`config.mk`:
```
export PLATFORM = ihp-sg13g2
export DESIGN_NAME = crypto_cmd_sequencer
export DESIGN_NICKNAME = d
export VERILOG_FILES = /design/src/rtl/crypto_cmd_sequencer.sv
export SDC_FILE = /design/constraint.sdc
export NUM_CORES = 1
export LEC_CHECK = 0
export BUFFER_PORTS_ARGS = -buffer_cell sg13g2_buf_2
export CAP_MARGIN = 10
export CELL_PAD_IN_SITES_DETAIL_PLACEMENT = 1
export CELL_PAD_IN_SITES_GLOBAL_PLACEMENT = 1
export CORE_MARGIN = 20
export CORE_UTILIZATION = 36
export CTS_BUF_LIST = sg13g2_buf_8
export CTS_CLUSTER_SIZE = 4
export DETAILED_ROUTE_END_ITERATION = 10
export GPL_ROUTABILITY_DRIVEN = 0
export PLACE_DENSITY = 0.87
export SYNTH_ARGS = -nofsm -noshare
export SYNTH_HDL_FRONTEND = slang
export SYNTH_SLANG_ARGS = --single-unit
export TNS_END_PERCENT = 50
```
`constraint.sdc`:
```
create_clock -name clock -period 1.4 [get_ports clock]
set_clock_uncertainty 0.05 [all_clocks]
set_input_delay 0.21 -clock clock [delete_from_list [all_inputs] [get_ports clock]]
set_output_delay 0.21 -clock clock [all_outputs]
set_load 0.02 [all_outputs]
```
`src/rtl/crypto_cmd_sequencer.sv`:
```
// rtl/crypto_cmd_sequencer.sv - host command sequencer for coprocessor register file and key slices
//
// Decodes 32-bit host commands (instr[31:30]: 00 READ, 01 WRITE, 10 KEYLOAD, 11 NOP,
// instr[3:0] = register select). READ streams the selected register out one 32-bit word
// per cycle, WRITE gathers payload words into write_bus and commits with a one-cycle
// write_enable strobe, KEYLOAD holds key_we while slice_sel steps through the key slices.
// Per-register lengths come from LEN_TABLE / KEY_TABLE; illegal selects or zero lengths
// pulse err and leave the sequencer idle.
//
// Ports:
//   clock, reset_n           rising-edge clock, asynchronous active-low reset
//   instr, instr_valid/ready command and payload word handshake
//   rd_data, rd_sel          register-file read data and its select
//   out_data, out_valid      streamed read words
//   write_bus, write_enable  gathered write payload and one-hot commit strobe
//   key_we, slice_sel        one-hot key write enable and current slice index
//   busy, err                not-idle flag and illegal-command pulse
//   abort                    present only when CMD_ABORT_EN is defined
//
// Optional feature macro: CMD_ABORT_EN
module crypto_cmd_sequencer #(
    parameter int DATA_W   = 448,
    parameter int NREG     = 16,
    parameter int NKEY     = 6,
    parameter int NSLICE_W = 5,
    parameter logic [8*NREG-1:0] LEN_TABLE = {8'd0, 8'd3, 8'd7, 8'd9, 8'd11, 8'd13, 8'd2, 8'd5,
                                              8'd6, 8'd10, 8'd20, 8'd14, 8'd8, 8'd4, 8'd2, 8'd1},
    parameter logic [8*NKEY-1:0] KEY_TABLE = {8'd1, 8'd0, 8'd32, 8'd3, 8'd2, 8'd5}
) (
    input  logic                clock,
    input  logic                reset_n,
    input  logic [31:0]         instr,
    input  logic                instr_valid,
    output logic                instr_ready,
    input  logic [DATA_W-1:0]   rd_data,
    output logic [3:0]          rd_sel,
    output logic [31:0]         out_data,
    output logic                out_valid,
    output logic [DATA_W-1:0]   write_bus,
    output logic [NREG-1:0]     write_enable,
    output logic [NKEY-1:0]     key_we,
    output logic [NSLICE_W-1:0] slice_sel,
    output logic                busy,
    output logic                err
`ifdef CMD_ABORT_EN
    ,
    input  logic                abort
`endif
);

    localparam int WORDS = DATA_W / 32;

    // Largest count any legal sequence can reach, after READ/WRITE lengths are clamped.
    function automatic int table_max();
        int m;
        int e;
        m = 0;
        for (int i = 0; i < NREG; i++) begin
            e = int'(LEN_TABLE[8*i +: 8]);
            if (e > WORDS) e = WORDS;
            if (e > m) m = e;
        end
        for (int i = 0; i < NKEY; i++) begin
            e = int'(KEY_TABLE[8*i +: 8]);
            if (e > m) m = e;
        end
        return m;
    endfunction

    localparam int MAXE  = table_max();
    localparam int CNT_W = (MAXE < 1) ? 1 : $clog2(MAXE + 1);

    // Tables padded to 16 entries so any 4-bit select indexes in range; pad entries read as 0.
    localparam logic [127:0] LEN_PAD = 128'(LEN_TABLE);
    localparam logic [127:0] KEY_PAD = 128'(KEY_TABLE);

    typedef enum logic [2:0] {S_IDLE, S_READ, S_WRITE, S_COMMIT, S_KEY} state_t;

    state_t           state;
    logic [3:0]       sel_q;
    logic [CNT_W-1:0] len_q;
    logic [CNT_W-1:0] cnt;

    logic [1:0]       cmd_op;
    logic [3:0]       cmd_sel;
    logic [7:0]       len_raw;
    logic [7:0]       key_raw;
    logic [CNT_W-1:0] rw_len;
    logic [CNT_W-1:0] key_len;
    logic             rw_ok;
    logic             key_ok;
    logic             last;

    assign cmd_op  = instr[31:30];
    assign cmd_sel = instr[3:0];

    always_comb begin
        len_raw = LEN_PAD[{cmd_sel, 3'b000} +: 8];
        key_raw = KEY_PAD[{cmd_sel, 3'b000} +: 8];
        rw_len  = (int'(len_raw) > WORDS) ? CNT_W'(WORDS) : CNT_W'(len_raw);
        key_len = CNT_W'(key_raw);
        rw_ok   = (int'(cmd_sel) < NREG) && (len_raw != 8'd0);
        key_ok  = (int'(cmd_sel) < NKEY) && (key_raw != 8'd0);
    end

    assign last     = (cnt == len_q - CNT_W'(1));
    assign busy     = (state != S_IDLE);
    // rd_data follows rd_sel combinationally, so the word mux sits after the register file.
    assign out_data = out_valid ? rd_data[32*int'(cnt) +: 32] : 32'd0;

    always_ff @(posedge clock or negedge reset_n) begin
        if (!reset_n) begin
            state        <= S_IDLE;
            sel_q        <= '0;
            len_q        <= '0;
            cnt          <= '0;
            instr_ready  <= 1'b1;
            rd_sel       <= '0;
            out_valid    <= 1'b0;
            write_bus    <= '0;
            write_enable <= '0;
            key_we       <= '0;
            slice_sel    <= '0;
            err          <= 1'b0;
        end else begin
            err          <= 1'b0;
            write_enable <= '0;
            case (state)
                S_IDLE: begin
                    if (instr_valid) begin
                        cnt <= '0;
                        case (cmd_op)
                            2'b00: begin
                                if (rw_ok) begin
                                    state       <= S_READ;
                                    rd_sel      <= cmd_sel;
                                    sel_q       <= cmd_sel;
                                    len_q       <= rw_len;
                                    out_valid   <= 1'b1;
                                    instr_ready <= 1'b0;
                                end else begin
                                    err <= 1'b1;
                                end
                            end
                            2'b01: begin
                                if (rw_ok) begin
                                    state     <= S_WRITE;
                                    rd_sel    <= cmd_sel;
                                    sel_q     <= cmd_sel;
                                    len_q     <= rw_len;
                                    write_bus <= '0;
                                end else begin
                                    err <= 1'b1;
                                end
                            end
                            2'b10: begin
                                if (key_ok) begin
                                    state       <= S_KEY;
                                    rd_sel      <= cmd_sel;
                                    sel_q       <= cmd_sel;
                                    len_q       <= key_len;
                                    key_we      <= {{(NKEY-1){1'b0}}, 1'b1} << cmd_sel;
                                    slice_sel   <= '0;
                                    instr_ready <= 1'b0;
                                end else begin
                                    err <= 1'b1;
                                end
                            end
                            default: ;
                        endcase
                    end
                end
                S_READ: begin
                    if (last) begin
                        state       <= S_IDLE;
                        out_valid   <= 1'b0;
                        instr_ready <= 1'b1;
                        cnt         <= '0;
                    end else begin
                        cnt <= cnt + CNT_W'(1);
                    end
                end
                S_WRITE: begin
                    if (instr_valid) begin
                        write_bus[32*int'(cnt) +: 32] <= instr;
                        if (last) begin
                            state        <= S_COMMIT;
                            instr_ready  <= 1'b0;
                            write_enable <= {{(NREG-1){1'b0}}, 1'b1} << sel_q;
                            cnt          <= '0;
                        end else begin
                            cnt <= cnt + CNT_W'(1);
                        end
                    end
                end
                S_COMMIT: begin
                    state       <= S_IDLE;
                    instr_ready <= 1'b1;
                end
                S_KEY: begin
                    if (last) begin
                        state       <= S_IDLE;
                        key_we      <= '0;
                        slice_sel   <= '0;
                        instr_ready <= 1'b1;
                        cnt         <= '0;
                    end else begin
                        cnt       <= cnt + CNT_W'(1);
                        slice_sel <= NSLICE_W'(cnt + CNT_W'(1));
                    end
                end
                default: state <= S_IDLE;
            endcase
`ifdef CMD_ABORT_EN
            // Abort overrides whatever the active sequence scheduled this cycle.
            if (abort && (state == S_READ || state == S_WRITE || state == S_KEY)) begin
                state        <= S_IDLE;
                out_valid    <= 1'b0;
                write_bus    <= '0;
                write_enable <= '0;
                key_we       <= '0;
                slice_sel    <= '0;
                instr_ready  <= 1'b1;
                cnt          <= '0;
                err          <= 1'b1;
            end
`endif
        end
    end

endmodule

```
# Word-level counts from Yosys, hierarchy flattened
# Index checks and enable logic that the tools add are counted.
totals:
  reg_bits: 497
  input_bits: 483
  output_inout_bits: 515
  elab_cells: 127
classes:
  n_addsub: 3
  magnitude_cmp: 2
  n_eq_ne: 25
  shift: 7
  muxes: 57
  reduce_logical: 22
op_table:
  columns: ["operator", "count"]
  rows:
  - ["two-way mux 448 bit", 4]
  - ["one-hot mux 448 bit (2 select lines)", 1]
  - ["bitwise mux 448 bit", 1]
  - ["variable shift 32 x 33 -> 448 bit, first input constant", 1]
  - ["indexed part select 32 x 33 -> 448 bit", 1]
  - ["indexed part select 448 x 12 -> 32 bit", 1]
  - ["indexed part select 128 x 8 -> 8 bit, first input constant", 2]
  - ["two-way mux 6 bit", 10]
  - ["two-way mux 16 bit", 3]
  - ["negator 11 -> 33 bit", 1]
  - ["two-way mux 32 bit", 1]
  - ["one-hot mux 6 bit (2 select lines)", 2]
  - ["two-way mux 3 bit", 7]
  - ["two-way mux 5 bit", 4]
  - ["AND reduction 5 bit", 4]
  - ["inequality test 2 bit, second input constant", 9]
  - ["one-hot mux 3 bit (3 select lines)", 2]
  - ["one-hot mux 6 bit (3 select lines)", 1]
  - ["AND reduction 8 bit", 2]
  - ["nonzero test 8 bit", 2]
  - ["<< shifter 1 x 4 -> 16 bit, first input constant", 1]
  - ["two-way mux 1 bit", 13]
  - ["one-hot mux 5 bit (2 select lines)", 1]
  - ["inequality test 3 bit, second input constant", 3]
  - ["27 further kinds", 39]

# Depth between registers and ports, before layout
logic_depth:
  ltp_word: 7
  depth_mapped: 11
  depth_no_buf: 6

# Worst setup path after synthesis
# Ideal clock, no wire load.
synth_path:
  kind: "reg-to-output"
  start: "register cnt[0]"
  end: "output out_data[11]"
  arrival_ps: 1356
  slack_ps: -216
  path_stages_with_launch: 8
  cell_sequence: "dfrbpq_1 buf_8 buf_4 buf_2 buf_2 mux4_1 a22oi_1 a221oi_1"
synth_via:
  elab_chain_len: 2
synth_rtl:
  columns: ["item", "line_no", "text"]
  rows:
  - ["start: declaration", "82", "logic [CNT_W-1:0] cnt;"]
  - ["start signal: assignment", "180", "cnt <= cnt + CNT_W'(1);"]
  - ["start signal: assignment", "192", "cnt <= cnt + CNT_W'(1);"]
  - ["start signal: assignment", "208", "cnt <= cnt + CNT_W'(1);"]
  - ["indexed part select 448 x 12 -> 32 bit", "109", "assign out_data = out_valid ? rd_data[32*int'(cnt) +: 32] : 32'd0;"]
  - ["two-way mux 32 bit", "109", null]
  - ["end: declaration", "37", "output logic [31:0] out_data,"]
# Every way passes these cells.

# Final worst setup path
layout_path:
  start: "register cnt[2]"
  end: "output out_data[11]"
# The elaborated chain is that of the path after synthesis.

==> flow_summary_export.csv <==
group,metric,value,unit
clocking,path_clk_slew,0.03,ns
drt,drt-wirelength-per-cell,52.4,um
timing,fin_crit_sh,142,%
synthesis,netlist.area_leader.share,54.7,%
synthesis,ys_seq_elements,496,
synthesis,synth.area.top_cells,"dfrbpq_1, a22oi_1, nand2_1",
placed_design,portBuffers,997,
synthesis,yosys.area_share.simple,11.7,%
drt,antenna_left,0,
setup_path,endpoint_kind,"primary output",
synthesis,syn_area,44400,um2
floorplanning,row_count,92,
drt,drt_pass1_iterations,5,
timing,rsz0062_at_grt,"true",
floorplanning,start_util,36.4,%
setup_path,start_kind,"register",
power,p_per_area,864,nW/um2
drt,drtIter0Drc,3014,
layout,nets,4665,
timing,hold_viol,0,
grt,antenna_found_initial,2,
clocking,clk_latency,0.43,ns
layout,diodes,0,
setup_path,critPathKind,"register to primary output",
timing,slew_headroom,80.7,%
clocking,htree_levels,5,
grt,grtUsagemetal3,26.5,%
grt,grt_pass1_wl,285000,um
worst_hold_path,hold_class,"input port to register",
setup_path,cp.arrival,1.73,ns
synthesis,synth_compound_area_share,16.5,%
power,vdd_drop_max,19700,uV
grt,grt_util_all_layers,17.1,%
timing,finalSetupViolations,524,
grt,grt_overflow,0,
synthesis,synthMuxAreaShare,7.08,%
timing,layout_min_cycle_time,1.99,ns
synthesis,ys.warnings.count,1,
run_status,status,"finished with violations",
clocking,cts_buffer_depth,4,
floorplanning,die_x,391,um
drt,drt_drc_violations_left,0,
flow_run,drv_cap,0,
synthesis,synth.yosys.seq_area_share,54.7,%
synthesis,syn_nets,3008,
timing,drv_fanout,1,
grt,grt_pass1_vias,28700,
timing,whs,0.0500,ns
setup_path,crit_required,1.14,ns
timing,worstMarginPinSlew,0.484,ns
clocking,numCtsBuffers,173,
drt,vias,29700,
layout,area_delta_synth_final,51.9,%
floorplanning,coreArea,122000,um2
layout,post-route-util,55.3,%
power,p_leak,3580,nW
synthesis,netlist-cell-type-count,34,
layout,drive_gt1_share,42.6,%
floorplanning,io_pins,998,
clocking,cts_root_buf,"buf_8",
setup_path,crit_path_max_fanout,8,
drt,wl,219000,um
timing,fmax,502,MHz
grt,busiest_layer,"Metal2",
synthesis,synth_top_cell_by_area,"dfrbpq_1",
clocking,cts_tree,"done",
synthesis,synth_xor_area_share,0.294,%
drt,vias_per_cell,7.10,
floorplanning,fp.dieH,391,um
synthesis,synth_comb_area_leader,"compound AO/OA/AOI/OAI gates",
synthesis,synth_top_flop_cell,"dfrbpq_1",
placed_design,hpwlAfterDp,157000,um
timing,finalWorstSetupSlack,-0.594,ns
synthesis,syn_avg_cell_area,17.6,um2
run_status,violations,"max-fanout violations, negative setup slack",
clocking,cts_sinks,496,
grt,grt_max_degree,17,
floorplanning,nWellTaps,0,
floorplanning,dieArea,153000,um2
timing,final_max_slew_viol_count,0,
grt,metal4_usage,1.98,%
synthesis,syn_inst,2525,
grt,grt_util_metal2,40.7,%
## metrics by stage
step | cells | setup WS [ns] | TNS [ns] | area [um2] | power, mW
2_1_floorplan | 2525 | -0.0238 | -0.0400 | 44700 | 31.6
3_3_place_gp | 3883 | -0.283 | -89.53 | 59000 | 39.6
3_5_place_dp | 3887 | -0.445 | -116.17 | 59100 | 40.2
4_1_cts | 4148 | -0.602 | -76.97 | 65800 | 56.2
5_1_grt | 4184 | -0.725 | -152.76 | 67500 | 59.7
6_report | 4184 | -0.594 | -101.68 | 67500 | 58.3
## final cells by class
type,count,area [um2]
inverters,276,1520
repair buffers,1782,21000
multi-input cells,1453,16500
fillers,7895,54500
clock buffers,177,4170
flip-flops and latches,496,24300
## cells in the final DEF (no fill, tap or decap), types with 10 or more instances in the layout
master,Yosys,layout
a21o_1,81,81
a21oi_1,67,57
a21oi_2,0,10
a221oi_1,35,35
a22oi_1,313,313
and2_1,97,93
buf_1,132,332
buf_16,1,61
buf_2,133,1136
buf_4,20,36
buf_8,14,372
dfrbpq_1,496,491
dlygate4sd3_1,0,22
inv_1,276,268
mux2_1,63,63
mux4_1,52,52
nand2_1,310,255
nand2_2,2,57
nand2b_1,16,11
nand3_1,13,13
nor2_1,76,50
nor2_2,3,29
nor3_2,9,42
o21ai_1,199,199
or2_1,24,24
## Yosys cell counts (all sizes together) (52+ instances only)
master and count:
and2 97, mux4 52, nand2 312, a21o 81, a21oi 67, dfrbpq 496, a22oi 313, o21ai 199
inv 276, nor2 79, mux2 64, buf 300
## metal layers
metal   routed length, um  share of wire, %
Metal2             105000                48
Metal3              92300                42
Metal4              19800               9.0
Metal5               2550               1.2
## registers in the layout, summed over array words and instances (netlist names)
signal	cells
write_enable	16
write_bus	448
key_we	6
state	3
instr_ready	1
len_q	5
cnt	6
err	1
slice_sel	5
sel_q	4
out_valid	1
## power breakdown
part	internal (mW)	switching, mW	total [mW]
registers	21.7	1.03	22.7
clock network	9.27	5.47	14.7
logic	10.1	10.8	20.9
total	41.0	17.3	58.3
## critical path, stage by stage (launching register included)
cell and delay, ns:
dfrbpq_2 0.21, buf_16 0.10, buf_8 0.08, buf_16 0.07, and2_2 0.14, buf_1 0.09
a22oi_1 0.07, nand2_1 0.06, a22oi_1 0.08, a221oi_1 0.22, buf_2 0.19
## worst paths after layout
check                                       from                          to  slack [ns]  cells after the start
max reg2reg                   cnt[2]$_DFFE_PN0P_   write_enable[0]$_DFF_PN0_       -0.30                     14
min reg2reg                key_we[4]$_DFFE_PN0P_       key_we[4]$_DFFE_PN0P_        0.23                      1
max                           cnt[2]$_DFFE_PN0P_                out_data[11]       -0.59                     10
max in group asynchronous                reset_n    write_bus[9]$_DFFE_PN0P_        0.66                      4
min in group asynchronous                reset_n   write_bus[51]$_DFFE_PN0P_        0.08                      2
min                                    instr[10]  write_bus[362]$_DFFE_PN0P_        0.05                      3
## cell families after synthesis
group / after synthesis
compound gates: 695
xor+xnor: 9
buf+inv: 576
flops: 496
mux: 116
simple gates: 633
## timing repair
action | in CTS | in global routing
hold buffers | 18 | 4
gates resized for setup | 229 | 174
setup endpoints to repair | 519 | 525
pin swaps | 114 | 132
setup buffers | 69 | 38
endpoints found under the hold margin | 56 | 16
Power figures use the tool's default switching activity.
